--- src/rtl/interboard_tx_scheduler_if.sv ---
// Requester and channel bundle for the interboard transmit scheduler.
// master: scheduler side; slave: requesters plus InterboardCommunication_top side.
//   req_valid/req_msg_type/req_number : packed per-requester requests
//   grant/done/err                    : one-hot service, success and failure
//   inter_ready                       : channel idle/ready
//   transmit/ctrl_en/ctrl_*           : start pulse and latched payload
interface interboard_tx_scheduler_if #(
    parameter int NUM_REQ = 3
);
    logic [NUM_REQ-1:0]   req_valid;
    logic [3*NUM_REQ-1:0] req_msg_type;
    logic [5*NUM_REQ-1:0] req_number;
    logic [NUM_REQ-1:0]   grant;
    logic [NUM_REQ-1:0]   done;
    logic [NUM_REQ-1:0]   err;
    logic                 inter_ready;
    logic                 transmit;
    logic                 ctrl_en;
    logic [2:0]           ctrl_msg_type;
    logic [4:0]           ctrl_number;

    modport master (
        input  req_valid, req_msg_type, req_number, inter_ready,
        output grant, done, err, transmit, ctrl_en,
        output ctrl_msg_type, ctrl_number
    );

    modport slave (
        output req_valid, req_msg_type, req_number, inter_ready,
        input  grant, done, err, transmit, ctrl_en,
        input  ctrl_msg_type, ctrl_number
    );
endinterface

--- src/rtl/interboard_tx_scheduler.sv ---
// Round-robin scheduler sharing one interboard transmit channel between
// NUM_REQ requesters, with one message in flight, timeout and bounded retry.
// Ports:
//   clk            : system clock
//   rst            : asynchronous active-low reset
//   interboard_rst : synchronous link restart, aborts the transfer silently
//   bus            : requester and channel bundle (master modport)
//   busy           : high whenever the scheduler is not idle
module interboard_tx_scheduler #(
    parameter int NUM_REQ   = 3,
    parameter int TIMEOUT   = 1024,
    parameter int MAX_RETRY = 2
) (
    input  logic clk,
    input  logic rst,
    input  logic interboard_rst,
    interboard_tx_scheduler_if.master bus,
    output logic busy
);
    localparam int IW = $clog2(NUM_REQ);
    localparam int TW = $clog2(TIMEOUT + 1);
    localparam logic [NUM_REQ-1:0] ONE = NUM_REQ'(1);

    typedef enum logic [2:0] {
        IDLE,
        ISSUE,
        WAIT_ACC,
        WAIT_CMP,
        FINISH
    } state_t;

    state_t        state, state_nx;
    logic [IW-1:0] idx, idx_nx;
    logic [IW-1:0] rr_ptr, rr_ptr_nx;
    logic [IW-1:0] pick, cand;
    logic          found;
    logic [TW-1:0] timer, timer_nx, tick;
    logic [2:0]    retries, retries_nx;
    logic          ok, ok_nx;
    logic          timeout;
    logic [2:0]    pay_type, pay_type_nx;
    logic [4:0]    pay_num, pay_num_nx;
    logic [NUM_REQ-1:0] sel_nx;
    logic [NUM_REQ-1:0] grant_r, done_r, err_r;
    logic          transmit_r;

    assign bus.grant         = grant_r;
    assign bus.done          = done_r;
    assign bus.err           = err_r;
    assign bus.transmit      = transmit_r;
    assign bus.ctrl_en       = transmit_r;
    assign bus.ctrl_msg_type = pay_type;
    assign bus.ctrl_number   = pay_num;

    function automatic logic [IW-1:0] wrap(input logic [IW-1:0] p,
                                           input int k);
        int j;
        j = int'(p) + k;
        if (j >= NUM_REQ) j = j - NUM_REQ;
        return IW'(j);
    endfunction

    // First requesting index after the last serviced one, with wrap.
    always_comb begin
        found = 1'b0;
        pick  = '0;
        cand  = '0;
        for (int k = 1; k <= NUM_REQ; k++) begin
            cand = wrap(rr_ptr, k);
            if (!found && bus.req_valid[cand]) begin
                found = 1'b1;
                pick  = cand;
            end
        end
    end

    assign timeout = (timer == TW'(TIMEOUT - 1));
    assign tick    = (timer == TW'(TIMEOUT)) ? timer : timer + TW'(1);

    always_comb begin
        state_nx    = state;
        idx_nx      = idx;
        rr_ptr_nx   = rr_ptr;
        timer_nx    = timer;
        retries_nx  = retries;
        ok_nx       = ok;
        pay_type_nx = pay_type;
        pay_num_nx  = pay_num;
        unique case (state)
            IDLE: begin
                if (bus.inter_ready && found) begin
                    state_nx    = ISSUE;
                    idx_nx      = pick;
                    pay_type_nx = bus.req_msg_type[3*pick +: 3];
                    pay_num_nx  = bus.req_number[5*pick +: 5];
                    timer_nx    = '0;
                    retries_nx  = '0;
                    ok_nx       = 1'b0;
                end
            end
            ISSUE: begin
                state_nx = WAIT_ACC;
                timer_nx = '0;
            end
            WAIT_ACC, WAIT_CMP: begin
                if (state == WAIT_CMP && bus.inter_ready) begin
                    // completion beats a coincident timeout
                    state_nx = FINISH;
                    ok_nx    = 1'b1;
                end else if (timeout) begin
                    if (retries < 3'(MAX_RETRY)) begin
                        state_nx   = ISSUE;
                        retries_nx = retries + 3'd1;
                        timer_nx   = '0;
                    end else begin
                        state_nx = FINISH;
                        ok_nx    = 1'b0;
                    end
                end else begin
                    timer_nx = tick;
                    if (state == WAIT_ACC && !bus.inter_ready)
                        state_nx = WAIT_CMP;
                end
            end
            FINISH: begin
                state_nx  = IDLE;
                rr_ptr_nx = idx;
            end
            default: state_nx = IDLE;
        endcase
        // link restart: drop the transfer, keep pointer and payload
        if (interboard_rst) begin
            state_nx    = IDLE;
            idx_nx      = idx;
            rr_ptr_nx   = rr_ptr;
            timer_nx    = '0;
            retries_nx  = '0;
            pay_type_nx = pay_type;
            pay_num_nx  = pay_num;
        end
    end

    assign sel_nx = ONE << idx_nx;

    always_ff @(posedge clk or negedge rst) begin
        if (!rst) begin
            state      <= IDLE;
            idx        <= '0;
            rr_ptr     <= IW'(NUM_REQ - 1);
            timer      <= '0;
            retries    <= '0;
            ok         <= 1'b0;
            pay_type   <= '0;
            pay_num    <= '0;
            grant_r    <= '0;
            done_r     <= '0;
            err_r      <= '0;
            transmit_r <= 1'b0;
            busy       <= 1'b0;
        end else begin
            state      <= state_nx;
            idx        <= idx_nx;
            rr_ptr     <= rr_ptr_nx;
            timer      <= timer_nx;
            retries    <= retries_nx;
            ok         <= ok_nx;
            pay_type   <= pay_type_nx;
            pay_num    <= pay_num_nx;
            grant_r    <= (state_nx == ISSUE || state_nx == WAIT_ACC ||
                           state_nx == WAIT_CMP) ? sel_nx : '0;
            done_r     <= (state_nx == FINISH && ok_nx) ? sel_nx : '0;
            err_r      <= (state_nx == FINISH && !ok_nx) ? sel_nx : '0;
            transmit_r <= (state_nx == ISSUE);
            busy       <= (state_nx != IDLE);
        end
    end
endmodule

--- src/flat_wrapper.sv ---
// flat-port wrapper written by rule: the top's interface ports become plain ports
module interboard_tx_scheduler_flat 
#(
    parameter int NUM_REQ   = 3,
    parameter int TIMEOUT   = 1024,
    parameter int MAX_RETRY = 2
)
  (clk, rst, interboard_rst, busy, bus_req_valid, bus_req_msg_type, bus_req_number, bus_inter_ready, bus_grant, bus_done, bus_err, bus_transmit, bus_ctrl_en, bus_ctrl_msg_type, bus_ctrl_number);
  interboard_tx_scheduler_if #(.NUM_REQ(NUM_REQ)) bus_i ();
  input  logic clk;
  input  logic rst;
  input  logic interboard_rst;
  output logic busy;
  input wire logic [$bits(bus_i.req_valid)-1:0] bus_req_valid;
  input wire logic [$bits(bus_i.req_msg_type)-1:0] bus_req_msg_type;
  input wire logic [$bits(bus_i.req_number)-1:0] bus_req_number;
  input wire logic [$bits(bus_i.inter_ready)-1:0] bus_inter_ready;
  output wire logic [$bits(bus_i.grant)-1:0] bus_grant;
  output wire logic [$bits(bus_i.done)-1:0] bus_done;
  output wire logic [$bits(bus_i.err)-1:0] bus_err;
  output wire logic [$bits(bus_i.transmit)-1:0] bus_transmit;
  output wire logic [$bits(bus_i.ctrl_en)-1:0] bus_ctrl_en;
  output wire logic [$bits(bus_i.ctrl_msg_type)-1:0] bus_ctrl_msg_type;
  output wire logic [$bits(bus_i.ctrl_number)-1:0] bus_ctrl_number;
  assign bus_i.req_valid = bus_req_valid;
  assign bus_i.req_msg_type = bus_req_msg_type;
  assign bus_i.req_number = bus_req_number;
  assign bus_i.inter_ready = bus_inter_ready;
  assign bus_grant = bus_i.grant;
  assign bus_done = bus_i.done;
  assign bus_err = bus_i.err;
  assign bus_transmit = bus_i.transmit;
  assign bus_ctrl_en = bus_i.ctrl_en;
  assign bus_ctrl_msg_type = bus_i.ctrl_msg_type;
  assign bus_ctrl_number = bus_i.ctrl_number;
  interboard_tx_scheduler #(.NUM_REQ(NUM_REQ), .TIMEOUT(TIMEOUT), .MAX_RETRY(MAX_RETRY)) u_core (.clk(clk), .rst(rst), .interboard_rst(interboard_rst), .bus(bus_i), .busy(busy));
endmodule
--- config.mk ---
export PLATFORM = ihp-sg13g2
export DESIGN_NAME = interboard_tx_scheduler_flat
export DESIGN_NICKNAME = d
export VERILOG_FILES = /design/src/rtl/interboard_tx_scheduler_if.sv /design/src/rtl/interboard_tx_scheduler.sv /design/src/flat_wrapper.sv
export SDC_FILE = /design/constraint.sdc
export NUM_CORES = 1
export LEC_CHECK = 0
export BUFFER_PORTS_ARGS = -buffer_cell sg13g2_buf_4
export CORE_UTILIZATION = 55
export DETAILED_ROUTE_END_ITERATION = 10
export GPL_TIMING_DRIVEN = 0
export MAX_ROUTING_LAYER = Metal4
export PLACE_DENSITY = 0.88
export SLEW_MARGIN = 40
export SYNTH_ARGS = -nofsm -noshare
export SYNTH_HDL_FRONTEND = slang
export SYNTH_SLANG_ARGS = --single-unit
--- constraint.sdc ---
create_clock -name clk -period 1.75 [get_ports clk]
set_clock_uncertainty 0.15 [all_clocks]
set_input_delay 0.35 -clock clk [delete_from_list [all_inputs] [get_ports clk]]
set_output_delay 0.35 -clock clk [all_outputs]
set_load 0.1 [all_outputs]
## Word level (Yosys, flattened, before mapping)

Index checks and enable logic that the tools add are counted.

| storage, ports and cells | value |
|---|---|
| flip-flop bits (word level) | 41 |
| input bits | 31 |
| output and inout bits | 20 |
| word-level logic and storage cells | 118 |

| operators by class | value |
|---|---|
| bitwise logic cells | 1 |
| add/sub/neg operators | 8 |
| equality and inequality tests | 16 |
| reduce and logical (&&, ||, !) cells | 22 |
| shift operators | 3 |
| $lt $le $gt $ge | 7 |
| multiply operators | 2 |
| multiplexer cells | 46 |

Operator list:

| operator | count |
|---|---|
| $mux W11 | 6 |
| $mux W3 | 14 |
| $pmux W11 S3 | 1 |
| $mux W2 | 9 |
| $shiftx A15 B6 Y5 | 1 |
| $eq A3 B2 Y1 const B | 4 |
| $add A11 B1 Y11 const B | 1 |
| $eq A11 B10 Y1 const B | 1 |
| $eq A11 B11 Y1 const B | 1 |
| $mux W1 | 10 |
| $reduce_and A5 Y1 | 2 |
| $ge A3 B2 Y1 const B | 3 |
| $lt A2 B3 Y1 const B | 3 |
| $ne A3 B2 Y1 const B | 3 |
| $pmux W3 S3 | 1 |
| $shiftx A9 B5 Y3 | 1 |
| $logic_and A1 B1 Y1 | 7 |
| $add A2 B2 Y3 const B | 2 |
| $bmux W1 S2 | 3 |
| $eq A3 B1 Y1 const B | 2 |
| $eq A3 B3 Y1 const B | 2 |
| $pmux W3 S2 | 1 |
| $reduce_bool A3 Y1 | 2 |
| $sub A2 B1 Y2 const B | 3 |
| 18 further kinds | 22 |

## Longest topological paths before layout

| depth | value |
|---|---|
| depth after elaboration | 20 |
| gate-level depth with buffers | 9 |
| gate-level depth less buffers | 6 |

## Least setup slack after synthesis

No wires, ideal clock.

| timing path | value |
|---|---|
| path type | input -> register |
| start point | input bus_req_valid[1] |
| end point | register u_core.timer[6] |
| required time | 1472 ps |
| cell stages on the path | 7 |
| library setup time | 128 ps |
| buffers on the path | 1 |
| setup slack | 361 ps |
| data arrival time | 1111 ps |
| path through | or2_1 -> a21oi_1 -> a221oi_1 -> and3_1 -> buf_8 -> nand3_1 -> o21ai_1 |

| between the ends | value |
|---|---|
| word-level cells in the longest chain between the ends | 12 |
| elaborated cells on any way between the ends | 16 |
| classes of those cells | 1 x eq/ne; 9 x mux; 6 x reduce/logical |

Ends and longest elaborated chain:

| what | line | RTL |
|---|---|---|
| start, declared | flat_wrapper.sv:14 | `input wire logic [$bits(bus_i.req_valid)-1:0] bus_req_valid;` |
| $bmux W1 S2 | interboard_tx_scheduler.sv:70 | `if (!found && bus.req_valid[cand]) begin` |
| $mux W1 (not written as such) | interboard_tx_scheduler.sv:70 |  |
| $mux W1 | interboard_tx_scheduler.sv:70 |  |
| $logic_not A1 Y1 | interboard_tx_scheduler.sv:70 |  |
| $logic_and A1 B1 Y1 | interboard_tx_scheduler.sv:70 |  |
| $mux W1 | interboard_tx_scheduler.sv:70 |  |
| $logic_not A1 Y1 | interboard_tx_scheduler.sv:70 |  |
| $logic_and A1 B1 Y1 | interboard_tx_scheduler.sv:70 |  |
| $mux W1 (*) | interboard_tx_scheduler.sv:70 |  |
| $logic_and A1 B1 Y1 (*) | interboard_tx_scheduler.sv:91 | `if (bus.inter_ready && found) begin` |
| $ne A3 B2 Y1 (no line) (*) | - |  |
| $reduce_and A5 Y1 (no line) (*) | - |  |
| end signal, assigned | interboard_tx_scheduler.sv:164 | `timer <= timer_nx;` |
| end, declared | interboard_tx_scheduler.sv:37 | `logic [TW-1:0] timer, timer_nx, tick;` |

Every way passes the cells marked *; elsewhere a longest branch is shown, timed or not. The select of a mux whose other input is x is not followed.
A chain may end at the register's enable or synchronous reset.

## Worst setup path in the final report

| timing path | value |
|---|---|
| start point | register u_core.timer[0] |
| end point | register u_core.timer[7] |

| between the ends | value |
|---|---|
| word-level cells in the longest chain between the ends | 6 |
| elaborated cells on any way between the ends | 11 |
| classes of those cells | 1 x add/sub; 4 x eq/ne; 5 x mux; 1 x reduce/logical |

Ends and longest elaborated chain:

| what | line | RTL |
|---|---|---|
| $add A11 B1 Y11 | interboard_tx_scheduler.sv:78 | `assign tick = (timer == TW'(TIMEOUT)) ? timer : timer + TW'(1);` |
| $mux W11 | interboard_tx_scheduler.sv:78 |  |
| $mux W11 | interboard_tx_scheduler.sv:110 | `end else if (timeout) begin` |
| $mux W11 | interboard_tx_scheduler.sv:106 | `if (state == WAIT_CMP && bus.inter_ready) begin` |
| $pmux W11 S3 | interboard_tx_scheduler.sv:89 | `unique case (state)` |
| $mux W11 | interboard_tx_scheduler.sv:132 | `if (interboard_rst) begin` |

Several ways; a longest one is shown, not always the timed one. The select of a mux whose other input is x is not followed.

==> load_flow_metrics.sql <==
INSERT INTO impl_metrics (metric_group, metric, value, unit) VALUES
('status', 'run_status', 'finished, final reports clean', ''),
('global_route', 'antenna_found_initial', '0', ''),
('route', 'drt-wirelength-per-cell', '25.67', 'um'),
('pwr', 'vdd.ir_drop.worst', '0.003192', 'V'),
('finish', 'design_area', '4897', 'um2'),
('yosys', 'register_bit_total_from_synthesis', '40', ''),
('yosys', 'synth_cells', '242', ''),
('route', 'total_vias_in_the_final_route', '1947', ''),
('route', 'metal3_length', '3.576', 'mm'),
('floorplan', 'initial_utilization', '0.5875', ''),
('timing', 'timing.final.crit_share', '0.9367', ''),
('floorplan', 'io_pins', '51', ''),
('timing', 'drv_slew', '0', ''),
('yosys', 'syn-cell-area', '3917', 'um2'),
('route', 'drt_iter0_drc', '129', ''),
('timing', 'finalSetupTns', '0', 'ns'),
('pwr', 'power.switching_fraction', '0.2579', ''),
('route', 'postRouteAntennaNets', '0', ''),
('timing', 'max_slew_margin', '0.9017', ''),
('route', 'wl_metal2', '4.270', 'mm'),
('pwr', 'internal_power', '1.714', 'mW'),
('floorplan', 'dieWidth', '119.4', 'um'),
('worst_setup_path', 'cpLargestDelayFamily', 'buffers and inverters', ''),
('placed_design', 'place_hpwl', '6.424', 'mm'),
('yosys', 'postSynthNetCount', '273', ''),
('worst_setup_path', 'cp.required', '1.71', 'ns'),
('worst_setup_path', 'crit_path_max_fanout', '8', ''),
('worst_setup_path', 'cp_cell_sequence', 'buf_8 -> buf_1 -> or2_1 -> nor4_2 -> a221oi_1 -> buf_2 -> a21oi_2 -> buf_2 -> a21o_1 -> a21o_1', ''),
('yosys', 'syn_area_per_cell', '16.19', 'um2'),
('worst_setup_path', 'crit_path_start_kind', 'flip-flop', ''),
('pwr', 'seqPwrFrac', '0.593', ''),
('clocking', 'cts.htree.levels', '3', ''),
('worst_setup_path', 'crit_end', 'u_core.timer[7]', ''),
('timing', 'post-route-min-period', '1.639', 'ns'),
('timing', 'transition_at_the_pin_with_the_smallest_max_transition_slack', '0.2465', 'ns'),
('route', 'viasPerCell', '6.161', ''),
('route', 'wl_metal4', '266', 'um'),
('worst_setup_path', 'endpoint_kind', 'flip-flop', ''),
('pwr', 'power.net_switching', '595.6', 'uW'),
('route', 'drt_wl_total', '8.113', 'mm'),
('yosys', 'synth_top_cell_by_area', 'sg13g2_dfrbpq_1', ''),
('floorplan', 'num_rows', '21', ''),
('pwr', 'share_clk_of_total_power', '0.167', ''),
('global_route', 'grt_overflow', '0', ''),
('worst_setup_path', 'reg2reg_setup_slack', '0.11', 'ns'),
('clocking', 'clockRootBuffer', 'sg13g2_buf_4', ''),
('worst_setup_path', 'cp_slowest_stage_delay', '0.19', 'ns'),
('finish', 'antenna_cells_inserted', '0', ''),
('finish', 'flow.area_growth_from_synthesis', '25.01', '%'),
('timing', 'timing.final.setup_violations', '0', ''),
('run', 'max-cap-violations', '0', ''),
('worst_setup_path', 'r2r_cells', '10', ''),
('clocking', 'post_cts_hold_buffer_count', '0', ''),
('global_route', 'grt_max_degree', '9', ''),
('pwr', 'power.density', '471.7', 'nW/um2'),
('placed_design', 'postPlaceCellArea', '4745', 'um2'),
('route', 'firstDrtPassIters', '4', ''),
('clocking', 'cts.path.max_buffers', '2', ''),
('finish', 'drive_gt1_frac', '0.2373', ''),
('clocking', 'clock-sinks', '40', ''),
('min_path', 'min_path_type', 'reg -> reg', ''),
('global_route', 'grt.total_usage', '0.1167', ''),
('finish', 'finish.net_count', '349', ''),
('floorplan', 'die-area', '14260', 'um2'),
('timing', 'fmax', '610.1', 'MHz'),
('timing', 'rsz0062_at_grt', 'false', ''),
('floorplan', 'tapCellCount', '0', ''),
('worst_setup_path', 'setup.worst_path.start', 'u_core.timer[0]', ''),
('yosys', 'synth_sequential_area_ratio', '0.5002', ''),
('worst_setup_path', 'worst-path-stages', '10', ''),
('route', 'drcViolationCount', '0', '');
-- repair_timing --
action / CTS / global route
pin swaps: 1 / 0
endpoints found under the setup margin: 1 / 8
gates resized for setup: 0 / 2
setup buffers: 1 / 0
-- registers in the layout (all words and copies together) (netlist names) --
register and count:
u_core.timer 11, u_core.bus.ctrl_number 5, u_core.bus.ctrl_msg_type 3, u_core.bus.done 3, u_core.bus.err 3, u_core.bus.grant 3
u_core.retries 3, u_core.state 3, u_core.idx 2, u_core.rr_ptr 2, u_core.bus.ctrl_en 1, u_core.busy 1
-- cell families after synthesis --
family | Yosys count | synth area share
buf+inv | 20 | 0.04678
flops | 40 | 0.5002
mux | 9 | 0.04169
compound gates | 61 | 0.1514
simple gates | 112 | 0.2599
-- synthesized netlist by cell type, types with 4 or more instances --
cell type	count
sg13g2_nor3_1	6
sg13g2_o21ai_1	37
sg13g2_inv_1	8
sg13g2_mux2_1	9
sg13g2_nand2_1	18
sg13g2_nand3b_1	5
sg13g2_nor2b_1	7
sg13g2_a21oi_1	13
sg13g2_a21o_1	5
sg13g2_dfrbpq_1	40
sg13g2_nand4_1	4
sg13g2_buf_1	7
sg13g2_nand3_1	10
sg13g2_or2_1	8
sg13g2_and2_1	6
sg13g2_nor2_1	26
sg13g2_nand2b_1	8
-- worst min-delay path: stages (launching register included) --
cell and delay, ns:
sg13g2_dfrbpq_1 0.18, sg13g2_nand2_1 0.04, sg13g2_o21ai_1 0.04
-- worst min-delay path by stage --
stage,startpoint,to,cells past startpoint
2_1_floorplan,u_core.retries[2],u_core.retries[2],2
6_report,u_core.bus.ctrl_number[4],u_core.bus.ctrl_number[4],2
4_1_cts,u_core.bus.ctrl_number[4],u_core.bus.ctrl_number[4],2
5_1_grt,u_core.bus.ctrl_number[2],u_core.bus.ctrl_number[2],2
3_5_place_dp,u_core.bus.ctrl_number[4],u_core.bus.ctrl_number[4],2
3_3_place_gp,u_core.bus.ctrl_msg_type[1],u_core.bus.ctrl_msg_type[1],2
-- power groups by stage --
stage	Sequential [mW]	Combinational (mW)	Clock [mW]
4_1_cts	1.37	0.558	0.394
6_report	1.37	0.556	0.385
3_3_place_gp	1.38	0.535	0
5_1_grt	1.37	0.590	0.433
3_5_place_dp	1.38	0.554	0
2_1_floorplan	1.59	0.159	0
-- routing by layer --
| metal | share of wire | track usage |
|---|---|---|
| Metal2 | 0.53 | 0.2190 |
| Metal3 | 0.44 | 0.1263 |
| Metal4 | 0.033 | 0.001664 |
| Metal5 | 0 | - |
-- cell type report --
type,count,area (um2)
sequential,40,1960
multi-input combinational,182,1785
fill,326,1771
timing repair buffer,65,838.3
buffer,12,139.7
clock buffer,9,130.6
inverter,8,43.55
-- metrics by stage --
stage / cells / setup slack (ns) / total power [mW] / util / hold slack, ns
final: 316 / 0.1108 / 2.310 / 0.7344 / 0.1369
after global routing: 316 / 0.004860 / 2.396 / 0.7344 / 0.1502
after CTS: 316 / 0.01512 / 2.322 / 0.7325 / 0.1397
after detailed placement: 306 / 0.007335 / 1.938 / 0.7116 / 0.1281
after global placement: 292 / 0.08791 / 1.917 / 0.6963 / 0.1240
after floorplan: 242 / 0.3605 / 1.751 / - / 0.1107
-- cell usage in the layout (no fill, tap or decap), drive strengths merged, types with 7 or more instances in the layout --
master,n
mux2,9
nand2b,9
inv,8
nand3,10
nor2,29
nor2b,7
a21oi,14
buf,86
o21ai,37
or2,8
nand2,20
dfrbpq,40
Note: power is estimated with default switching activity, not from simulation.
